This run uses the IHP SG13G2 PDK with a modified .lib file. The gates' delay, capacitance and power values were changed, so the results differ from those of the original IHP SG13G2. The other PDK files (.lef, .gds, wire RC) are unchanged.

## src/rtl/branch_redirect_unit.sv

```systemverilog
// ID-stage branch redirect unit: forms absolute branch/jump targets, applies static
// prediction, and redirects fetch after the delay slot when fetch guessed wrong.
module branch_redirect_unit #(
    parameter int ADDR_WIDTH = 32,
    parameter int CNT_WIDTH  = 32
) (
    input  logic                  clk,
    input  logic                  rst,
    input  logic                  flush,
    input  logic                  id_valid,
    output logic                  id_ready,
    input  logic [ADDR_WIDTH-1:0] id_pc,
    input  logic                  is_branch,
    input  logic                  is_jump,
    input  logic [ADDR_WIDTH-1:0] target,
    input  logic                  if_pred_taken,
    input  logic [ADDR_WIDTH-1:0] if_pred_target,
    output logic                  redirect_valid,
    input  logic                  redirect_ready,
    output logic [ADDR_WIDTH-1:0] redirect_pc,
    output logic                  br_valid,
    output logic                  br_pred_taken,
    output logic [ADDR_WIDTH-1:0] br_pred_target,
    output logic [CNT_WIDTH-1:0]  redirect_count
);

    typedef enum logic [1:0] {
        IDLE       = 2'd0,
        WAIT_DSLOT = 2'd1,
        REDIRECT   = 2'd2
    } state_t;

    localparam logic [ADDR_WIDTH-1:0] PC_INC4 = {{(ADDR_WIDTH-3){1'b0}}, 3'b100};
    localparam logic [ADDR_WIDTH-1:0] PC_INC8 = {{(ADDR_WIDTH-4){1'b0}}, 4'b1000};
    localparam logic [CNT_WIDTH-1:0]  CNT_ONE = {{(CNT_WIDTH-1){1'b0}}, 1'b1};
    localparam logic [CNT_WIDTH-1:0]  CNT_MAX = {CNT_WIDTH{1'b1}};

    state_t                state_r;
    logic                  consume_s;
    logic                  pred_taken_s;
    logic                  mismatch_s;
    logic [ADDR_WIDTH-1:0] pc4_s;
    logic [ADDR_WIDTH-1:0] calc_tgt_s;
    logic [ADDR_WIDTH-1:0] pred_tgt_s;

    // Target formation, static prediction and fetch-prediction comparison.
    always_comb begin
        id_ready  = 1'b0;
        pc4_s     = id_pc + PC_INC4;
        if (flush) begin
            id_ready = 1'b0;
        end else if (state_r == REDIRECT) begin
            id_ready = 1'b0;
        end else begin
            id_ready = 1'b1;
        end
        consume_s = id_valid & id_ready;

        // Jumps keep the 256MB region of the delay slot; branches are PC-relative.
        if (is_jump) begin
            calc_tgt_s   = {pc4_s[ADDR_WIDTH-1:ADDR_WIDTH-4], target[ADDR_WIDTH-5:0]};
            pred_taken_s = 1'b1;
        end else begin
            calc_tgt_s   = pc4_s + target;
            pred_taken_s = target[ADDR_WIDTH-1];
        end

        if (pred_taken_s) begin
            pred_tgt_s = calc_tgt_s;
        end else begin
            pred_tgt_s = id_pc + PC_INC8;
        end

        if (pred_taken_s != if_pred_taken) begin
            mismatch_s = 1'b1;
        end else if (pred_taken_s && (calc_tgt_s != if_pred_target)) begin
            mismatch_s = 1'b1;
        end else begin
            mismatch_s = 1'b0;
        end
    end

    // Redirect FSM, registered prediction info and saturating redirect counter.
    always_ff @(posedge clk) begin
        if (rst) begin
            state_r        <= IDLE;
            redirect_valid <= 1'b0;
            redirect_pc    <= {ADDR_WIDTH{1'b0}};
            br_valid       <= 1'b0;
            br_pred_taken  <= 1'b0;
            br_pred_target <= {ADDR_WIDTH{1'b0}};
            redirect_count <= {CNT_WIDTH{1'b0}};
        end else if (flush) begin
            state_r        <= IDLE;
            redirect_valid <= 1'b0;
            br_valid       <= 1'b0;
        end else begin
            br_valid <= 1'b0;
            case (state_r)
                IDLE: begin
                    if (consume_s && is_branch) begin
                        br_valid       <= 1'b1;
                        br_pred_taken  <= pred_taken_s;
                        br_pred_target <= pred_tgt_s;
                        if (mismatch_s) begin
                            redirect_pc <= pred_tgt_s;
                            state_r     <= WAIT_DSLOT;
                        end
                    end
                end
                // Whatever arrives next is the delay slot, branch or not.
                WAIT_DSLOT: begin
                    if (consume_s) begin
                        state_r        <= REDIRECT;
                        redirect_valid <= 1'b1;
                    end
                end
                REDIRECT: begin
                    if (redirect_ready) begin
                        state_r        <= IDLE;
                        redirect_valid <= 1'b0;
                        if (redirect_count != CNT_MAX) begin
                            redirect_count <= redirect_count + CNT_ONE;
                        end
                    end
                end
                default: begin
                    state_r        <= IDLE;
                    redirect_valid <= 1'b0;
                end
            endcase
        end
    end

endmodule

```

## config.mk

```make
export PLATFORM = ihp-sg13g2
export DESIGN_NAME = branch_redirect_unit
export DESIGN_NICKNAME = d
export VERILOG_FILES = /design/src/rtl/branch_redirect_unit.sv
export SDC_FILE = /design/constraint.sdc
export NUM_CORES = 1
export LEC_CHECK = 0
export BUFFER_PORTS_ARGS = -buffer_cell sg13g2_buf_2
export CAP_MARGIN = 20
export CELL_PAD_IN_SITES_DETAIL_PLACEMENT = 1
export CELL_PAD_IN_SITES_GLOBAL_PLACEMENT = 1
export CORE_UTILIZATION = 30
export CTS_BUF_LIST = sg13g2_buf_2
export DETAILED_ROUTE_END_ITERATION = 10
export LIB_FILES = /design/modified/sg13g2_stdcell_typ_1p20V_25C.lib
export PLACE_DENSITY_LB_ADDON = 0.1
export SYNTH_ARGS = -nofsm -noshare
export SYNTH_HDL_FRONTEND = slang
export SYNTH_SLANG_ARGS = --single-unit
```

## constraint.sdc

```tcl
create_clock -name clk -period 4.87 [get_ports clk]
set_input_delay 0.974 -clock clk [delete_from_list [all_inputs] [get_ports clk]]
set_output_delay 0.974 -clock clk [all_outputs]
set_load 0.01 [all_outputs]
```

## ihp-sg13g2_excerpts/config.mk

```make
# From ihp-sg13g2/config.mk (excerpt)
# The design's config.mk overrides what is set with ?=.
export DONT_USE_CELLS += \
sg13g2_lgcp_1 \
sg13g2_sighold \
sg13g2_slgcp_1 \
sg13g2_dfrbp_2
export IO_PLACER_V ?= Metal2
export IO_PLACER_H ?= Metal3
export MIN_ROUTING_LAYER    ?= Metal2
export MAX_ROUTING_LAYER    ?= Metal5
```

## ihp-sg13g2_excerpts/tech.lef

```lef
# From ihp-sg13g2/lef/sg13g2_tech.lef (excerpt)
LAYER Metal2
  TYPE ROUTING ;
  DIRECTION VERTICAL ;
  PITCH 0.48 ;
  WIDTH 0.20 ;
END Metal2
LAYER Metal3
  TYPE ROUTING ;
  DIRECTION HORIZONTAL ;
  PITCH 0.42 ;
  WIDTH 0.20 ;
END Metal3
LAYER Metal4
  TYPE ROUTING ;
  DIRECTION VERTICAL ;
  PITCH 0.48 ;
  WIDTH 0.20 ;
END Metal4
LAYER Metal5
  TYPE ROUTING ;
  DIRECTION HORIZONTAL ;
  PITCH 0.42 ;
  WIDTH 0.20 ;
END Metal5
# From ihp-sg13g2/lef/sg13g2_stdcell.lef (excerpt)
SITE CoreSite
  CLASS CORE ;
  SIZE 0.48 BY 3.78 ;
END CoreSite
```

## ihp-sg13g2_excerpts/setRC.tcl

```tcl
# From ihp-sg13g2/setRC.tcl (excerpt)
# Resistance in kohm and capacitance in pF, per um of wire. Final timing uses extracted values instead.
set_layer_rc -layer Metal2 -resistance 2.53519E-03 -capacitance 1.69121E-04
set_layer_rc -layer Metal3 -resistance 1.54329E-03 -capacitance 1.82832E-04
set_layer_rc -layer Metal4 -resistance 6.31424E-04 -capacitance 1.66454E-04
set_layer_rc -layer Metal5 -resistance 6.84051E-04 -capacitance 8.57431E-05
set_wire_rc -signal -resistance 2.07259E-03 -capacitance 1.73072E-04
set_wire_rc -clock -resistance 2.48603E-03 -capacitance 1.44812E-04
```

## ihp-sg13g2_excerpts/modified/cells.lib

```liberty
/* modified .lib: these are not the original PDK's values */
/* Excerpt of the modified library that the flow read. Cells: for some kinds of gate, the type with
   the most instances after synthesis of run 1. It also covers part of the worst setup path after
   layout of run 1. Some of that path's arcs have their delay table, with only the index points near
   the path's slews and loads. Where several tables fit an arc's edges, the slowest sets its delay;
   tables that set no delay on this path are left out. Further tables are examples, with their first
   few index points only. Other cells, attributes and tables are omitted. */
/* /design/modified/sg13g2_stdcell_typ_1p20V_25C.lib (modified) */
library (sg13g2_stdcell_typ_1p20V_25C) {
  delay_model : table_lookup;
  capacitive_load_unit (1,pf);
  leakage_power_unit : "1pW";
  time_unit : "1ns";
  voltage_unit : "1V";
  input_threshold_pct_fall : 50;
  input_threshold_pct_rise : 50;
  nom_voltage : 1.2;
  output_threshold_pct_fall : 50;
  output_threshold_pct_rise : 50;
  slew_lower_threshold_pct_fall : 20;
  slew_lower_threshold_pct_rise : 20;
  slew_upper_threshold_pct_fall : 80;
  slew_upper_threshold_pct_rise : 80;
  power_lut_template (POWER_7x7ds1) {
    variable_1 : input_transition_time;
    variable_2 : total_output_net_capacitance;
  }
  lu_table_template (TIMING_DELAY_7x7ds1) {
    variable_1 : input_net_transition;
    variable_2 : total_output_net_capacitance;
  }
  power_lut_template (passive_POWER_7x1ds1) {
    variable_1 : input_transition_time;
  }
  cell (sg13g2_a21oi_1) {
    area : 9.072;
    cell_leakage_power : 97.3055;
    pin (Y) {
      direction : "output";
      function : "!((A1*A2)+B1)";
      max_capacitance : 0.3;
      internal_power () {
        related_pin : "B1";
        rise_power (POWER_7x7ds1) {
          index_1 ("0.0186, 0.0966");
          index_2 ("0.001, 0.0234");
          values ( \
            "0.00136696, 0.0016397", \
            "0.00133073, 0.00148801" \
          );
        }
      }
    }
    pin (A1) {
      direction : "input";
      capacitance : 0.00298378;
    }
    pin (A2) {
      direction : "input";
      capacitance : 0.003019;
    }
    pin (B1) {
      direction : "input";
      capacitance : 0.00284951;
    }
  }
  cell (sg13g2_a221oi_1) {
    area : 14.5152;
    pin (Y) {
      direction : "output";
      function : "!((A1*A2)+(B1*B2)+C1)";
      max_capacitance : 0.3;
      timing () {
        related_pin : "B1";
        timing_sense : negative_unate;
        timing_type : combinational;
        when : "(A1 * !A2 * B2 * !C1)";
        cell_rise (TIMING_DELAY_7x7ds1) {
          index_1 ("0.0186, 0.0966");
          index_2 ("0.001, 0.0234");
          values ( \
            "0.0687136, 0.213287", \
            "0.0879156, 0.234684" \
          );
        }
      }
    }
    pin (A1) {
      direction : "input";
      capacitance : 0.00293688;
    }
    pin (A2) {
      direction : "input";
      capacitance : 0.00297245;
    }
    pin (B1) {
      direction : "input";
      capacitance : 0.00289528;
    }
    pin (B2) {
      direction : "input";
      capacitance : 0.00299038;
    }
    pin (C1) {
      direction : "input";
      capacitance : 0.00282734;
    }
  }
  cell (sg13g2_and2_1) {
    area : 9.072;
    cell_leakage_power : 211.919;
    pin (X) {
      direction : "output";
      function : "(A*B)";
      max_capacitance : 0.3;
    }
    pin (A) {
      direction : "input";
      capacitance : 0.00261884;
    }
    pin (B) {
      direction : "input";
      capacitance : 0.0026122;
    }
  }
  cell (sg13g2_and4_1) {
    area : 14.5152;
    pin (X) {
      direction : "output";
      function : "(A*B*C*D)";
      max_capacitance : 0.3;
      timing () {
        related_pin : "B";
        timing_sense : positive_unate;
        timing_type : combinational;
        cell_rise (TIMING_DELAY_7x7ds1) {
          index_1 ("0.0186, 0.0966");
          index_2 ("0.001, 0.0234, 0.039");
          values ( \
            "0.13779, 0.227661, 0.276224", \
            "0.16961, 0.259789, 0.308862" \
          );
        }
      }
    }
    pin (A) {
      direction : "input";
      capacitance : 0.00244086;
    }
    pin (B) {
      direction : "input";
      capacitance : 0.00257066;
    }
    pin (C) {
      direction : "input";
      capacitance : 0.00256593;
    }
    pin (D) {
      direction : "input";
      capacitance : 0.00257412;
    }
  }
  cell (sg13g2_buf_1) {
    area : 7.2576;
    cell_leakage_power : 165.475;
    pin (X) {
      direction : "output";
      function : "A";
      max_capacitance : 0.3;
    }
    pin (A) {
      direction : "input";
      capacitance : 0.00305558;
    }
  }
  cell (sg13g2_buf_2) {
    area : 9.072;
    pin (X) {
      direction : "output";
      function : "A";
      max_capacitance : 0.6;
      timing () {
        related_pin : "A";
        timing_sense : positive_unate;
        timing_type : combinational;
        cell_rise (TIMING_DELAY_7x7ds1) {
          index_1 ("0.0186, 0.0966");
          index_2 ("0.001, 0.0468, 0.078");
          values ( \
            "0.0493401, 0.111058, 0.149571", \
            "0.0822874, 0.144956, 0.183427" \
          );
        }
      }
    }
    pin (A) {
      direction : "input";
      capacitance : 0.003536;
    }
  }
  cell (sg13g2_dfrbpq_1) {
    area : 48.9888;
    cell_leakage_power : 433.939;
    pin (Q) {
      direction : "output";
      function : "IQ";
      max_capacitance : 0.3;
      timing () {
        related_pin : "CLK";
        timing_sense : non_unate;
        timing_type : rising_edge;
        cell_rise (TIMING_DELAY_7x7ds1) {
          index_1 ("0.0186, 0.0966");
          index_2 ("0.001, 0.0234, 0.039");
          values ( \
            "0.182885, 0.259221, 0.3099", \
            "0.226843, 0.303851, 0.354667" \
          );
        }
      }
    }
    pin (CLK) {
      direction : "input";
      capacitance : 0.00360058;
      internal_power () {
        rise_power (passive_POWER_7x1ds1) {
          index_1 ("0.0186, 0.0966, 0.174");
          values ( \
            "0.0113782, 0.0109803, 0.0110075" \
          );
        }
      }
    }
    pin (D) {
      direction : "input";
      capacitance : 0.00184551;
    }
    pin (RESET_B) {
      direction : "input";
      capacitance : 0.00661266;
    }
    ff (IQ,IQN) {
      clear : "RESET_B'";
      clocked_on : "CLK";
      next_state : "D";
    }
  }
  cell (sg13g2_inv_1) {
    area : 5.4432;
    cell_leakage_power : 59.223;
    pin (Y) {
      direction : "output";
      function : "!(A)";
      max_capacitance : 0.3;
      timing () {
        related_pin : "A";
        timing_sense : negative_unate;
        timing_type : combinational;
        cell_rise (TIMING_DELAY_7x7ds1) {
          index_1 ("0.0186, 0.0966");
          index_2 ("0.001, 0.0234");
          values ( \
            "0.0176856, 0.0730113", \
            "0.0342567, 0.109546" \
          );
        }
      }
    }
    pin (A) {
      direction : "input";
      capacitance : 0.00389973;
    }
  }
  cell (sg13g2_mux2_1) {
    area : 18.144;
    cell_leakage_power : 332.558;
    pin (X) {
      direction : "output";
      function : "(!S*A0)+(S*A1)";
      max_capacitance : 0.3;
      timing () {
        related_pin : "A0";
        timing_sense : positive_unate;
        timing_type : combinational;
        cell_rise (TIMING_DELAY_7x7ds1) {
          index_1 ("0.0186, 0.0966, 0.174");
          index_2 ("0.001, 0.0234");
          values ( \
            "0.0637652, 0.120764", \
            "0.0924288, 0.149696", \
            "0.111934, 0.169922" \
          );
        }
      }
    }
    pin (A0) {
      direction : "input";
      capacitance : 0.0035591;
    }
    pin (A1) {
      direction : "input";
      capacitance : 0.0036923;
    }
    pin (S) {
      direction : "input";
      capacitance : 0.0064644;
    }
  }
  cell (sg13g2_nand2_1) {
    area : 7.2576;
    cell_leakage_power : 111.306;
    pin (Y) {
      direction : "output";
      function : "!(A*B)";
      max_capacitance : 0.3;
    }
    pin (A) {
      direction : "input";
      capacitance : 0.00343426;
    }
    pin (B) {
      direction : "input";
      capacitance : 0.00354396;
    }
  }
  cell (sg13g2_nand4_1) {
    area : 10.8864;
    pin (Y) {
      direction : "output";
      function : "!(A*B*C*D)";
      max_capacitance : 0.3;
      timing () {
        related_pin : "A";
        timing_sense : negative_unate;
        timing_type : combinational;
        cell_fall (TIMING_DELAY_7x7ds1) {
          index_1 ("0.0186, 0.0966");
          index_2 ("0.039, 0.0648");
          values ( \
            "0.272623, 0.426347", \
            "0.298273, 0.452369" \
          );
        }
      }
    }
    pin (A) {
      direction : "input";
      capacitance : 0.00341653;
    }
    pin (B) {
      direction : "input";
      capacitance : 0.0035823;
    }
    pin (C) {
      direction : "input";
      capacitance : 0.00360459;
    }
    pin (D) {
      direction : "input";
      capacitance : 0.00356921;
    }
  }
  cell (sg13g2_nor2_1) {
    area : 7.2576;
    cell_leakage_power : 106.142;
    pin (Y) {
      direction : "output";
      function : "!(A+B)";
      max_capacitance : 0.3;
      timing () {
        related_pin : "B";
        timing_sense : negative_unate;
        timing_type : combinational;
        cell_rise (TIMING_DELAY_7x7ds1) {
          index_1 ("0.0186, 0.0966");
          index_2 ("0.001, 0.0234");
          values ( \
            "0.034026, 0.161169", \
            "0.0559856, 0.19506" \
          );
        }
      }
    }
    pin (A) {
      direction : "input";
      capacitance : 0.0031319;
    }
    pin (B) {
      direction : "input";
      capacitance : 0.00300663;
    }
  }
  cell (sg13g2_o21ai_1) {
    area : 9.072;
    cell_leakage_power : 127.906;
    pin (Y) {
      direction : "output";
      function : "!((A1+A2)*B1)";
      max_capacitance : 0.3;
      timing () {
        related_pin : "A2";
        timing_sense : negative_unate;
        timing_type : combinational;
        cell_rise (TIMING_DELAY_7x7ds1) {
          index_1 ("0.0966, 0.174, 0.3294");
          index_2 ("0.001, 0.0234");
          values ( \
            "0.0755918, 0.216713", \
            "0.0933461, 0.246644", \
            "0.11896, 0.302283" \
          );
        }
      }
    }
    pin (A1) {
      direction : "input";
      capacitance : 0.00411329;
    }
    pin (A2) {
      direction : "input";
      capacitance : 0.00407553;
    }
    pin (B1) {
      direction : "input";
      capacitance : 0.00391575;
    }
  }
  cell (sg13g2_or2_1) {
    area : 9.072;
    cell_leakage_power : 90.767;
    pin (X) {
      direction : "output";
      function : "(A+B)";
      max_capacitance : 0.3;
      timing () {
        related_pin : "A";
        timing_sense : positive_unate;
        timing_type : combinational;
        cell_rise (TIMING_DELAY_7x7ds1) {
          index_1 ("0.0186, 0.0966");
          index_2 ("0.001, 0.0234, 0.039");
          values ( \
            "0.0462207, 0.10032, 0.135935", \
            "0.0766949, 0.131223, 0.166881" \
          );
        }
      }
    }
    pin (A) {
      direction : "input";
      capacitance : 0.00224656;
    }
    pin (B) {
      direction : "input";
      capacitance : 0.00209038;
    }
  }
  cell (sg13g2_tiehi) {
    area : 7.2576;
    cell_leakage_power : 59.8081;
    pin (L_HI) {
      direction : "output";
      function : "1";
    }
  }
  cell (sg13g2_xnor2_1) {
    area : 14.5152;
    cell_leakage_power : 157.761;
    pin (Y) {
      direction : "output";
      function : "!(A^B)";
      max_capacitance : 0.3;
      internal_power () {
        related_pin : "B";
        rise_power (POWER_7x7ds1) {
          index_1 ("0.0186, 0.0966, 0.174");
          index_2 ("0.001, 0.0234");
          values ( \
            "0.00755693, 0.00752552", \
            "0.0072366, 0.00738636", \
            "0.0072419, 0.00739961" \
          );
        }
      }
    }
    pin (A) {
      direction : "input";
      capacitance : 0.00742076;
    }
    pin (B) {
      direction : "input";
      capacitance : 0.00671657;
    }
  }
  cell (sg13g2_xor2_1) {
    area : 14.5152;
    pin (X) {
      direction : "output";
      function : "(A^B)";
      max_capacitance : 0.3;
      timing () {
        related_pin : "B";
        timing_sense : positive_unate;
        timing_type : combinational;
        when : "!A";
        cell_fall (TIMING_DELAY_7x7ds1) {
          index_1 ("0.0966, 0.174, 0.3294");
          index_2 ("0.001, 0.0234");
          values ( \
            "0.108813, 0.169298", \
            "0.12943, 0.191437", \
            "0.15866, 0.223694" \
          );
        }
      }
    }
    pin (A) {
      direction : "input";
      capacitance : 0.00758376;
    }
    pin (B) {
      direction : "input";
      capacitance : 0.00677901;
    }
  }
}
```

Results with the modified .lib:
# Cells and area after synthesis of run 1, for the excerpt's cell types
[synth_cells_by_type]
columns = ["lib_cell", "count", "total_area_um2"]
rows = [
  ["nor2_1", 162, 1175.7],
  ["a21oi_1", 143, 1297.3],
  ["o21ai_1", 139, 1261.0],
  ["buf_1", 139, 1008.8],
  ["nand2_1", 136, 987.0],
  ["dfrbpq_1", 101, 4947.9],
  ["xnor2_1", 98, 1422.5],
  ["inv_1", 58, 315.7],
  ["xor2_1", 52, 754.8],
  ["and2_1", 48, 435.5],
  ["nand4_1", 42, 457.2],
  ["mux2_1", 28, 508.0],
  ["a221oi_1", 27, 391.9],
  ["buf_2", 21, 190.5],
  ["or2_1", 15, 136.1],
  ["and4_1", 12, 174.2],
  ["tiehi", 1, 7.3],
  ["other types (17)", 362, 3948.8],
  ["total", 1584, 19420.2],
]

# Worst setup path after layout of run 1, arc by arc
# Extracted parasitics: loads include the wires, and delays are computed at the effective capacitance, not at the whole load.
[layout_path_start]
kind = "in2reg"
input_arrival_ns = 0.9740
[layout_arcs]
columns = ["lib_cell", "arc", "edge_in_out", "input_wire_delay_ns", "input_transition_ns", "fanout", "output_load_pF", "arc_delay_ns"]
rows = [
  ["buf_2", "A -> X", "rise -> rise", 0.0001, 0.0001, 8, 0.0492, 0.1054],
  ["nand4_1", "A -> Y", "rise -> fall", 0.0007, 0.0941, 5, 0.0550, 0.3913],
  ["nor4_2", "B -> Y", "fall -> rise", 0.0021, 0.4648, 4, 0.0353, 0.4035],
  ["buf_1", "A -> X", "rise -> rise", 0.0003, 0.3564, 7, 0.0350, 0.2099],
  ["nand2_1", "B -> Y", "rise -> fall", 0.0008, 0.1316, 2, 0.0116, 0.0908],
  ["a221oi_1", "B1 -> Y", "fall -> rise", 0.0001, 0.0735, 2, 0.0088, 0.1328],
  ["and4_1", "A -> X", "rise -> rise", 0.0001, 0.1273, 4, 0.0192, 0.2392],
  ["nand2b_1", "A_N -> Y", "rise -> rise", 0.0003, 0.1096, 2, 0.0123, 0.0929],
  ["a221oi_1", "A1 -> Y", "rise -> fall", 0.0001, 0.0586, 5, 0.0357, 0.1612],
  ["o21ai_1", "A2 -> Y", "fall -> rise", 0.0012, 0.1718, 1, 0.0060, 0.1269],
  ["nand4_1", "C -> Y", "rise -> fall", 0.0001, 0.0975, 6, 0.0360, 0.2937],
  ["xor2_1", "B -> X", "fall -> fall", 0.0007, 0.3131, 1, 0.0034, 0.1626],
  ["nor2_1", "B -> Y", "fall -> rise", 0.0000, 0.0858, 1, 0.0076, 0.0932],
  ["xnor2_1", "B -> Y", "rise -> rise", 0.0000, 0.0859, 2, 0.0152, 0.1550],
  ["xnor2_1", "B -> Y", "rise -> rise", 0.0001, 0.1694, 1, 0.0052, 0.1293],
  ["and4_1", "D -> X", "rise -> rise", 0.0000, 0.0914, 2, 0.0132, 0.2279],
  ["and4_1", "B -> X", "rise -> rise", 0.0002, 0.0826, 2, 0.0090, 0.1961],
  ["buf_2", "A -> X", "rise -> rise", 0.0001, 0.0648, 8, 0.0522, 0.1370],
  ["buf_1", "A -> X", "rise -> rise", 0.0016, 0.0996, 6, 0.0355, 0.1614],
  ["o21ai_1", "A1 -> Y", "rise -> fall", 0.0004, 0.1322, 1, 0.0049, 0.0857],
  ["a21oi_1", "A2 -> Y", "fall -> rise", 0.0000, 0.0505, 1, 0.0026, 0.0547],
]
[layout_capture]
arrival_ns = 4.6333
required_time_ns = 5.0903
slack_ns = 0.4570

Results with the modified .lib:
==> key figures, run 1 <==
Run status
  • Status: complete, but fails checks
  • Failing checks: fanout limit

CTS
  • Clk buf depth: 2
  • CTS root buf: buf_2
  • Post-CTS Resized: 0
  • Worst-path clk slew: about 80 ps
  • CTS tree: done
  • CTS Buf Count: 17
  • Clock Latency Late Sink: 360 ps
  • Clock sinks: 101
  • CTS Hold Buffers Added: 0
  • Post-CTS Setup Repair Bufs: 0
  • H-tree levels: 4

Critical path
  • Worst path most repeated cell: and4_1
  • Worst Path Required: 5090 ps
  • Critical Path Sink Type: register
  • Crit Path Max Fanout: 8
  • Setup CP Type: input pin to register
  • CP arrival: 4630 ps
  • Worst Path Buf+Inv: 4
  • Slowest stage cell on the critical path: nor4_2
  • CP Cell Sequence: buf_2 > nand4_1 > nor4_2 > buf_1 > nand2_1 > a221oi_1 > and4_1 > nand2b_1 > a221oi_1 > o21ai_1 > nand4_1 > xor2_1 > nor2_1 > xnor2_1 > xnor2_1 > and4_1 > and4_1 > buf_2 > buf_1 > o21ai_1 > a21oi_1
  • Max incr delay on CP: 400 ps
  • Worst setup SP type: input pin
  • Delay-heaviest family, CP: simple AND/OR/NAND/NOR gates

Synth
  • Flops & latches, synth: between 100 and 150
  • Synth cell types: 34
  • Simple-gate share of the synthesized area: 0.3209
  • Largest family of logic cells by synthesized area: simple AND/OR/NAND/NOR gates
  • Seq/Total Area, Yosys: 0.2548
  • Synth Cell Area: 19420 um2
  • Post-synthesis area per instance: 12.26 um2
  • Compound-cell area share of the yosys netlist: 0.1877
  • Synth Warn #: 1
  • Mapped Cells: between 1500 and 2000
  • Mux share of post-synthesis cell area: 0.02616
  • XOR/XNOR Fraction of Synth Area: 0.1121

Cells and area
  • Area Overhead vs Synth: 11.63%
  • Util after Layout: 0.3422
  • Final net count: a little under 2000
  • Commonest non-fill, non-tap cells in the layout: 222 x buf_2, 162 x nor2_1, 144 x buf_1, 143 x a21oi_1, 139 x o21ai_1
  • Final Cell Area: about 22000 um2
  • Share of cells above drive strength 1: 0.1229
  • Most common cell after layout, fill and taps aside: buf_2
  • N_diodes: 0

STA
  • Clock skew: 13.04 ps
  • Setup TNS: 0 ps
  • Final Max Tran Viols: 0
  • Worst-margin pin slew: approximately 460 ps
  • Pins over their fanout limit: 1
  • Final Critical Period: 4413 ps
  • RSZ-0062 raised after global routing: no
  • PnR worst setup slack: around 460 ps
  • Hold Vio Cnt, Final: 0
  • Fmax: 0.2266 GHz
  • Min Hold Slack: 333.8 ps
  • Final Cycle Share: 0.9062
  • Worst relative slew slack: 0.8146
  • Endpoints failing setup: 0

Pwr
  • Power Dens Cells: 92.84 nW/um2
  • Pleak: approximately 2600 nW
  • Worst IR Drop VDD: 4323 uV

Floorplan
  • Die area: 83770 um2
  • Site row count: between 60 and 70
  • N_taps: 0
  • Width of the die: slightly below 300 um
  • Die H: 289.4 um
  • Io pins: slightly above 200
  • Starting Density: 0.3066
  • Core Region: 63350 um2

Routing
  • Initial drt markers: 621
  • Drc violations: 0
  • Routed Antenna Nets: 0
  • WL final: 62440 um
  • Router iterations before antenna repair: 6
  • WL Metal3: 30450 um
  • Routed Metal4 length: around 920 um
  • Routed vias: 11620
  • WL Metal2: 31060 um
  • Routed WL per cell: 33.21 um
  • Vias per cell: 6.181

Place
  • Port Buffer Count: 203
  • Dpl hpwl: 53790 um
  • Placer Congestion: 0.5321
  • Place WS: 107.3 ps
  • Placed cell areas: 21470 um2

Global route
  • Antenna violations before repair: 0
  • Vias in the first global route: 12310
  • Pin count of the biggest net entering global routing: 17
  • GRT Overall Usage: 0.09568
  • First-pass GRT wire length: 91710 um
  • Grt ovf: 0

Job
  • MaxCap Viol Count: 0

Hold path
  • Class of the worst hold path: register to register
[report_power, final]
| group | internal (W) | switching [W] | total (W) |
|---|---|---|---|
| Combinational | 0.000169 | 0.000361 | 0.000530 |
| Clock | 0.0000777 | 0.000225 | 0.000305 |
| Sequential | 0.00117 | 0.0000100 | 0.00118 |
| Total | 0.00141 | 0.000596 | 0.00201 |
[through the flow]
stage | cells | power, W
6_report | 1880 | 0.002013
4_1_cts | 1880 | 0.002022
3_5_place_dp | 1852 | 0.001736
2_1_floorplan | 1684 | 0.001554
3_3_place_gp | 1852 | 0.001731
5_1_grt | 1880 | 0.002112
[final timing paths]
check / slack [ps] / end / depth (start not counted) / from
setup / recovery: 460 / redirect_pc[10] / 21 / id_pc[10]
hold / removal: 330 / br_pred_target[5] / 2 / br_pred_target[5]
setup reg to reg: 2510 / redirect_count[28] / 12 / state_r[0]
hold reg to reg: 330 / br_pred_target[5] / 2 / br_pred_target[5]
[registers in the layout, indices dropped and copies added, names as in the netlist]
register        count
redirect_pc        32
redirect_valid      1
br_valid            1
br_pred_taken       1
redirect_count     32
br_pred_target     32
state_r             2
[metal layers]
metal   share of wire  track usage
Metal2           0.50       0.2203
Metal3           0.49       0.1659
Metal4          0.015     0.001431
Metal5              0            0
[final cells by class]
cell class / instances / area (um2)
flip-flops and latches: 101 / 4948
multi-input cells: 1243 / 12560
tie cells: 101 / 733.0
inverters: 58 / 315.7
fillers: 4924 / 41670
repair buffers: 349 / 2905
clock inverters: 11 / 59.88
clock buffers: 17 / 154.2
[worst reg2reg max path, stage by stage, from the launching register on]
cell      delay, ps
dfrbpq_1        290
nor2_1          140
nand3_1         190
inv_1            60
o21ai_1         130
nor2_1          270
and2_1          220
nand2_1          80
nor3_1          210
and3_1          240
and4_1          240
a21oi_1          70
nor3_1           80
[cells by family (layout without fill, tap and decap cells)]
logic type             after synthesis  count (layout)
AND/OR/NAND/NOR                    697             697
AO/OA/AOI/OAI                      368             368
buffers and inverters              239             435
XOR/XNOR                           150             150
flip-flops                         101             101
multiplexers                        28              28
other                                1             101
[Yosys cell counts (all sizes together)]
cell / number / area, um2
a21o: 28 / 355.6
a21oi: 144 / 1312
a221oi: 27 / 391.9
a22oi: 30 / 325.5
and2: 48 / 435.5
and3: 19 / 241.3
and4: 12 / 174.2
buf: 181 / 1586
dfrbpq: 101 / 4948
inv: 58 / 315.7
mux2: 28 / 508.0
nand2: 136 / 987.0
nand2b: 26 / 235.9
nand3: 88 / 798.3
nand3b: 6 / 76.20
nand4: 42 / 457.2
nor2: 162 / 1176
nor2b: 23 / 212.3
nor3: 64 / 587.9
nor4: 41 / 511.7
o21ai: 139 / 1261
or2: 15 / 136.1
or3: 8 / 101.6
or4: 7 / 101.6
tiehi: 1 / 7.258
xnor2: 98 / 1422
xor2: 52 / 754.8
Note: power is estimated with default switching activity, not from simulation.
==> run 2, diff against run 1 <==
--- a/config.mk
+++ b/config.mk
@@ -13,7 +13,7 @@
 export CTS_BUF_LIST = sg13g2_buf_2
 export DETAILED_ROUTE_END_ITERATION = 10
 export LIB_FILES = /design/modified/sg13g2_stdcell_typ_1p20V_25C.lib
-export PLACE_DENSITY_LB_ADDON = 0.1
+export PLACE_DENSITY = 0.68
 export SYNTH_ARGS = -nofsm -noshare
 export SYNTH_HDL_FRONTEND = slang
 export SYNTH_SLANG_ARGS = --single-unit
Results with the modified .lib:
==> run 2 against run 1 <==
The run still ends with fanout limit unresolved. Sequential power barely moved. Clock power barely moved. Non-clock buffer count is 6 lower. Sequential share of layout area about the same. Combinational power shrank 0.9%. Register-to-register slack about the same. Cell count is 0.32% lower. Largest cell class unchanged. Largest power group unchanged.
==> key figures, run 2 (synthesized netlist as in run 1, its figures left out) <==
Run status
  • Failing checks: fanout limit
  • Status: complete, but fails checks

STA
  • Final Max Tran Viols: 0
  • Clock skew: 13.12 ps
  • Fmax: 0.2244 GHz
  • Final Cycle Share: 0.9149
  • Final Critical Period: 4455 ps
  • RSZ-0062 raised after global routing: no
  • Endpoints failing setup: 0
  • Setup TNS: 0 ps
  • Worst relative slew slack: 0.8215
  • Hold Vio Cnt, Final: 0
  • Worst-margin pin slew: 447.5 ps
  • Pins over their fanout limit: 1

Critical path
  • Worst Path Required: around 5100 ps
  • FF-to-FF End: redirect_count[28]
  • Slowest stage cell on the critical path: nor4_2
  • Worst path most repeated cell: buf_1
  • Crit Path Max Fanout: 8
  • CP Cell Sequence: buf_2 > nand4_1 > nor4_2 > buf_1 > buf_1 > nor2_1 > nor4_1 > and2_1 > o21ai_1 > a221oi_1 > mux2_1 > a21oi_1 > xnor2_1 > nor4_1 > nand4_1 > nor3_1 > and4_1 > and4_1 > buf_2 > buf_1 > o21ai_1 > a21oi_1
  • R2R setup slack: 2520 ps
  • Max incr delay on CP: 320 ps
  • Setup CP Type: input pin to register
  • CP arrival: 4660 ps
  • Critical Path Sink Type: register
  • Worst setup SP type: input pin
  • Cell depth of the worst flop-to-flop path: 15
  • Reg2reg start: redirect_count[15]

CTS
  • Post-CTS Setup Repair Bufs: 0
  • Post-CTS Resized: 0
  • H-tree levels: 4
  • Worst-path clk slew: 80 ps
  • Clock Latency Late Sink: 350 ps
  • Clock sinks: 101
  • Clk buf depth: 2
  • CTS root buf: buf_2
  • CTS Hold Buffers Added: 0
  • CTS tree: done
  • CTS Buf Count: 17

Job
  • MaxCap Viol Count: 0

Global route
  • GRT Metal4 Usage: 0.002912
  • GR Util Metal2: 0.2247
  • First-pass GRT wire length: 90890 um
  • Pin count of the biggest net entering global routing: 17
  • GRT busiest layer: Metal2
  • GRT Overall Usage: 0.09441
  • Antenna violations before repair: 0
  • Metal3 Resource Use GR: 0.1568
  • Vias in the first global route: 12260
  • Grt ovf: 0

Pwr
  • Worst IR Drop VDD: about 2100 uV
  • Pleak: 2583 nW
  • Power Dens Cells: 92.68 nW/um2

Place
  • Placed cell areas: between 20000 and 25000 um2
  • Port Buffer Count: 203
  • Placer Congestion: 0.5519
  • Dpl hpwl: 52970 um

Floorplan
  • Core Region: 63350 um2
  • Die area: 83770 um2
  • N_taps: 0
  • Starting Density: 0.3066
  • Die H: 289.4 um
  • Width of the die: a little under 300 um
  • Site row count: 66
  • Io pins: 204

Cells and area
  • Commonest non-fill, non-tap cells in the layout: 224 x buf_2, 162 x nor2_1, 143 x a21oi_1, 139 x o21ai_1
  • Final Cell Area: 21640 um2
  • Area Overhead vs Synth: 11.43%
  • Biggest regs: br_pred_target (32), redirect_count (32), redirect_pc (32)
  • Util after Layout: 0.3416
  • Share of cells above drive strength 1: 0.1243
  • Final net count: 1969
  • Most common cell after layout, fill and taps aside: buf_2
  • N_diodes: 0

Hold path
  • Class of the worst hold path: register to register
  • Worst hold path startpoint: br_pred_target[10]
  • Hold depth: 2
  • Worst hold path endpoint: br_pred_target[10]

Routing
  • Vias per cell: 6.329
  • Drc violations: 0
  • WL final: 61480 um
  • Routed WL per cell: 32.81 um
  • Routed vias: around 12000
  • Initial drt markers: ~680
  • Routed Antenna Nets: 0
  • Router iterations before antenna repair: 4
==> run 2: report_power, final <==
part	switching, W	internal (W)
Combinational	0.000357	0.000168
Clock	0.000223	0.0000777
Sequential	0.00000973	0.00117
Total	0.000589	0.00141
==> run 2: how the worst max path moves through the flow <==
stage / start / depth (start not counted) / endpoint
after detailed placement: id_pc[10] / 22 / redirect_pc[7]
after CTS: id_pc[10] / 22 / redirect_pc[7]
after floorplan: id_pc[9] / 23 / redirect_pc[0]
after global placement: id_pc[2] / 21 / redirect_pc[4]
after global routing: id_pc[10] / 22 / redirect_pc[9]
final: id_pc[10] / 22 / redirect_pc[6]
==> run 2: per-layer routing <==
metal   wire length (um)  vias up
Metal1                 -     6000
Metal2             30600     5556
Metal3             28670      302
Metal4              2176        2
Metal5                42        -
==> run 2: metrics by stage <==
stage / std cells / total power, W / worst slack (ps) / hold WS, ps
2_1_floorplan: 1684 / 0.001554 / 1204 / 317.7
3_3_place_gp: 1846 / 0.001717 / 217.9 / 303.8
3_5_place_dp: 1846 / 0.001728 / 117.0 / 304.6
4_1_cts: 1874 / 0.002012 / 487.4 / 331.4
5_1_grt: 1874 / 0.002096 / 171.3 / 342.3
6_report: 1874 / 0.002006 / 414.5 / 329.2
==> run 2: layout make-up <==
cell class	count	area (um2)
Clock buffer	17	154.2
Clock inverter	11	59.88
Fill cell	4933	41710
Inverter	58	315.7
Multi-Input combinational cell	1243	12560
Sequential cell	101	4948
Tie cell	101	733.0
Timing Repair Buffer	343	2865
==> run 2: critical path, delay by kind of cell <==
family | cells | cell delay (ps)
buffers and inverters | 5 | 740
XOR/XNOR | 1 | 140
AND/OR/NAND/NOR | 10 | 2040
AO/OA/AOI/OAI | 5 | 530
multiplexers | 1 | 210
==> run 3, diff against run 2 <==
--- a/config.mk
+++ b/config.mk
@@ -14,6 +14,7 @@
 export DETAILED_ROUTE_END_ITERATION = 10
 export LIB_FILES = /design/modified/sg13g2_stdcell_typ_1p20V_25C.lib
 export PLACE_DENSITY = 0.68
+export REMOVE_ABC_BUFFERS = 1
 export SYNTH_ARGS = -nofsm -noshare
 export SYNTH_HDL_FRONTEND = slang
 export SYNTH_SLANG_ARGS = --single-unit
Results with the modified .lib:
==> run 3 against run 2 <==
The flow still finishes with violations (fanout limit). First-iteration DRC count rose by 6.9%. Combinational power rose by 0.8%. Sequential share of layout area barely moved. Largest cell class unchanged. Largest power group unchanged. Highest routed layer is now Metal4.
==> key figures, run 3 (synthesized netlist as in run 1, its figures left out) <==
Hold path
  • Class of the worst hold path: register to register

STA
  • Final Critical Period: 4321 ps
  • RSZ-0062 raised after global routing: no
  • Fmax: 0.2314 GHz
  • Final Max Tran Viols: 0
  • PnR worst setup slack: roughly 550 ps
  • Worst-margin pin slew: 497.1 ps
  • Min Hold Slack: 333.6 ps
  • Pins over their fanout limit: 1
  • Worst relative slew slack: 0.8018
  • Final Cycle Share: 0.8872
  • Setup TNS: 0 ps
  • Clock skew: about 13 ps
  • Endpoints failing setup: 0
  • Hold Vio Cnt, Final: 0

Place
  • Placed cell areas: ~21000 um2
  • Place WS: 191.6 ps
  • Placer Congestion: 0.5358
  • Port Buffer Count: 203
  • Dpl hpwl: between 50000 and 60000 um

Routing
  • Routed vias: 11930
  • Routed Antenna Nets: 0
  • Initial drt markers: 724
  • Routed WL per cell: 32.89 um
  • Vias per cell: 6.370
  • WL final: 61570 um
  • Drc violations: 0
  • Router iterations before antenna repair: 5

Cells and area
  • Fill cell count: ~4900
  • Share of cells above drive strength 1: 0.1234
  • Biggest regs: br_pred_target (32), redirect_count (32), redirect_pc (32)
  • Area Overhead vs Synth: 11.41%
  • Final Cell Area: about 22000 um2
  • N_diodes: 0
  • Util after Layout: 0.3416
  • Most common cell after layout, fill and taps aside: buf_2
  • Commonest non-fill, non-tap cells in the layout: 221 x buf_2, 162 x nor2_1, 143 x a21oi_1, 139 x o21ai_1
  • Final net count: between 1500 and 2000

Global route
  • Vias in the first global route: approximately 12000
  • GRT Overall Usage: 0.09363
  • First-pass GRT wire length: 90800 um
  • Grt ovf: 0
  • Pin count of the biggest net entering global routing: 17
  • Antenna violations before repair: 0

Pwr
  • Pleak: 2587 nW
  • Worst IR Drop VDD: 1865 uV
  • Power Dens Cells: 92.88 nW/um2

Floorplan
  • Die area: between 80000 and 90000 um2
  • Die H: 289.4 um
  • Site row count: between 60 and 70
  • Starting Density: 0.3066
  • N_taps: 0
  • Io pins: 204
  • Core Region: 63350 um2
  • Width of the die: 289.4 um

Critical path
  • CP Cell Sequence: buf_2 > nand4_1 > nor4_2 > buf_1 > nand3_1 > xnor2_1 > xor2_1 > nor2_1 > nand3_1 > nand4_1 > nor4_1 > nand4_1 > nor4_1 > nand4_1 > nor4_2 > and4_1 > and4_1 > buf_8 > buf_1 > o21ai_1 > a21oi_1
  • Critical Path Sink Type: register
  • Worst Path Buf+Inv: 4
  • Worst setup SP type: input pin
  • Max incr delay on CP: 420 ps
  • Worst path most repeated cell: nand4_1
  • CP arrival: 4520 ps
  • Delay-heaviest family, CP: simple AND/OR/NAND/NOR gates
  • Setup CP Type: input pin to register
  • Worst Path Required: 5070 ps
  • Crit Path Max Fanout: 8
  • Slowest stage cell on the critical path: nand4_1

CTS
  • Post-CTS Resized: 0
  • CTS Hold Buffers Added: 0
  • CTS root buf: buf_2
  • Post-CTS Setup Repair Bufs: 0
  • Worst-path clk slew: 80 ps
  • H-tree levels: 4
  • Clock sinks: 101
  • CTS Buf Count: 17
  • Clk buf depth: 2
  • Clock Latency Late Sink: 340 ps
  • CTS tree: done

Job
  • MaxCap Viol Count: 0

Run status
  • Status: complete, but fails checks
  • Failing checks: fanout limit
-- run 3: worst reg2reg max path, delay by kind of cell (launching register included) --
family | cells | stage delay, ps
and+or+nand+nor | 13 | 1720
DFF | 1 | 270
AOI/OAI and AO/OA | 2 | 210
-- run 3: final cells by class --
cell class	count	area [um2]	share of cell area
Clock buffer	17	154.2	0.007128
Clock inverter	11	59.88	0.002767
Inverter	58	315.7	0.01459
Multi-Input combinational cell	1243	12560	0.5807
Sequential cell	101	4948	0.2287
Tie cell	101	733.0	0.03388
Timing Repair Buffer	341	2861	0.1322
-- run 3: layer usage --
layer | GRT usage | wire [um]
Metal4 | 0.003219 | 2402
Metal3 | 0.1529 | 28380
Metal5 | 0 | 0
Metal2 | 0.2258 | 30790
-- run 3: worst paths after layout --
| path | start | to | slack (ps) | cells past startpoint |
|---|---|---|---|---|
| setup / recovery | id_pc[10] | redirect_pc[23] | 550 | 21 |
| hold / removal | br_pred_target[22] | br_pred_target[22] | 330 | 2 |
| setup reg to reg | redirect_count[15] | redirect_count[28] | 2500 | 15 |
| hold reg to reg | br_pred_target[22] | br_pred_target[22] | 330 | 2 |
-- run 3: report_power, final --
group	internal (W)	total (W)	switching [W]
Combinational	0.000169	0.000529	0.000360
Sequential	0.00117	0.00118	0.0000108
Clock	0.0000777	0.000301	0.000221
Total	0.00141	0.00201	0.000593
-- run 3: metrics by stage --
stage / total power, W / instances
detailed placement: 0.001731 / 1844
finish: 0.002010 / 1872
CTS: 0.002014 / 1872
global route: 0.002101 / 1872
floorplan: 0.001488 / 1503
global placement: 0.001720 / 1844
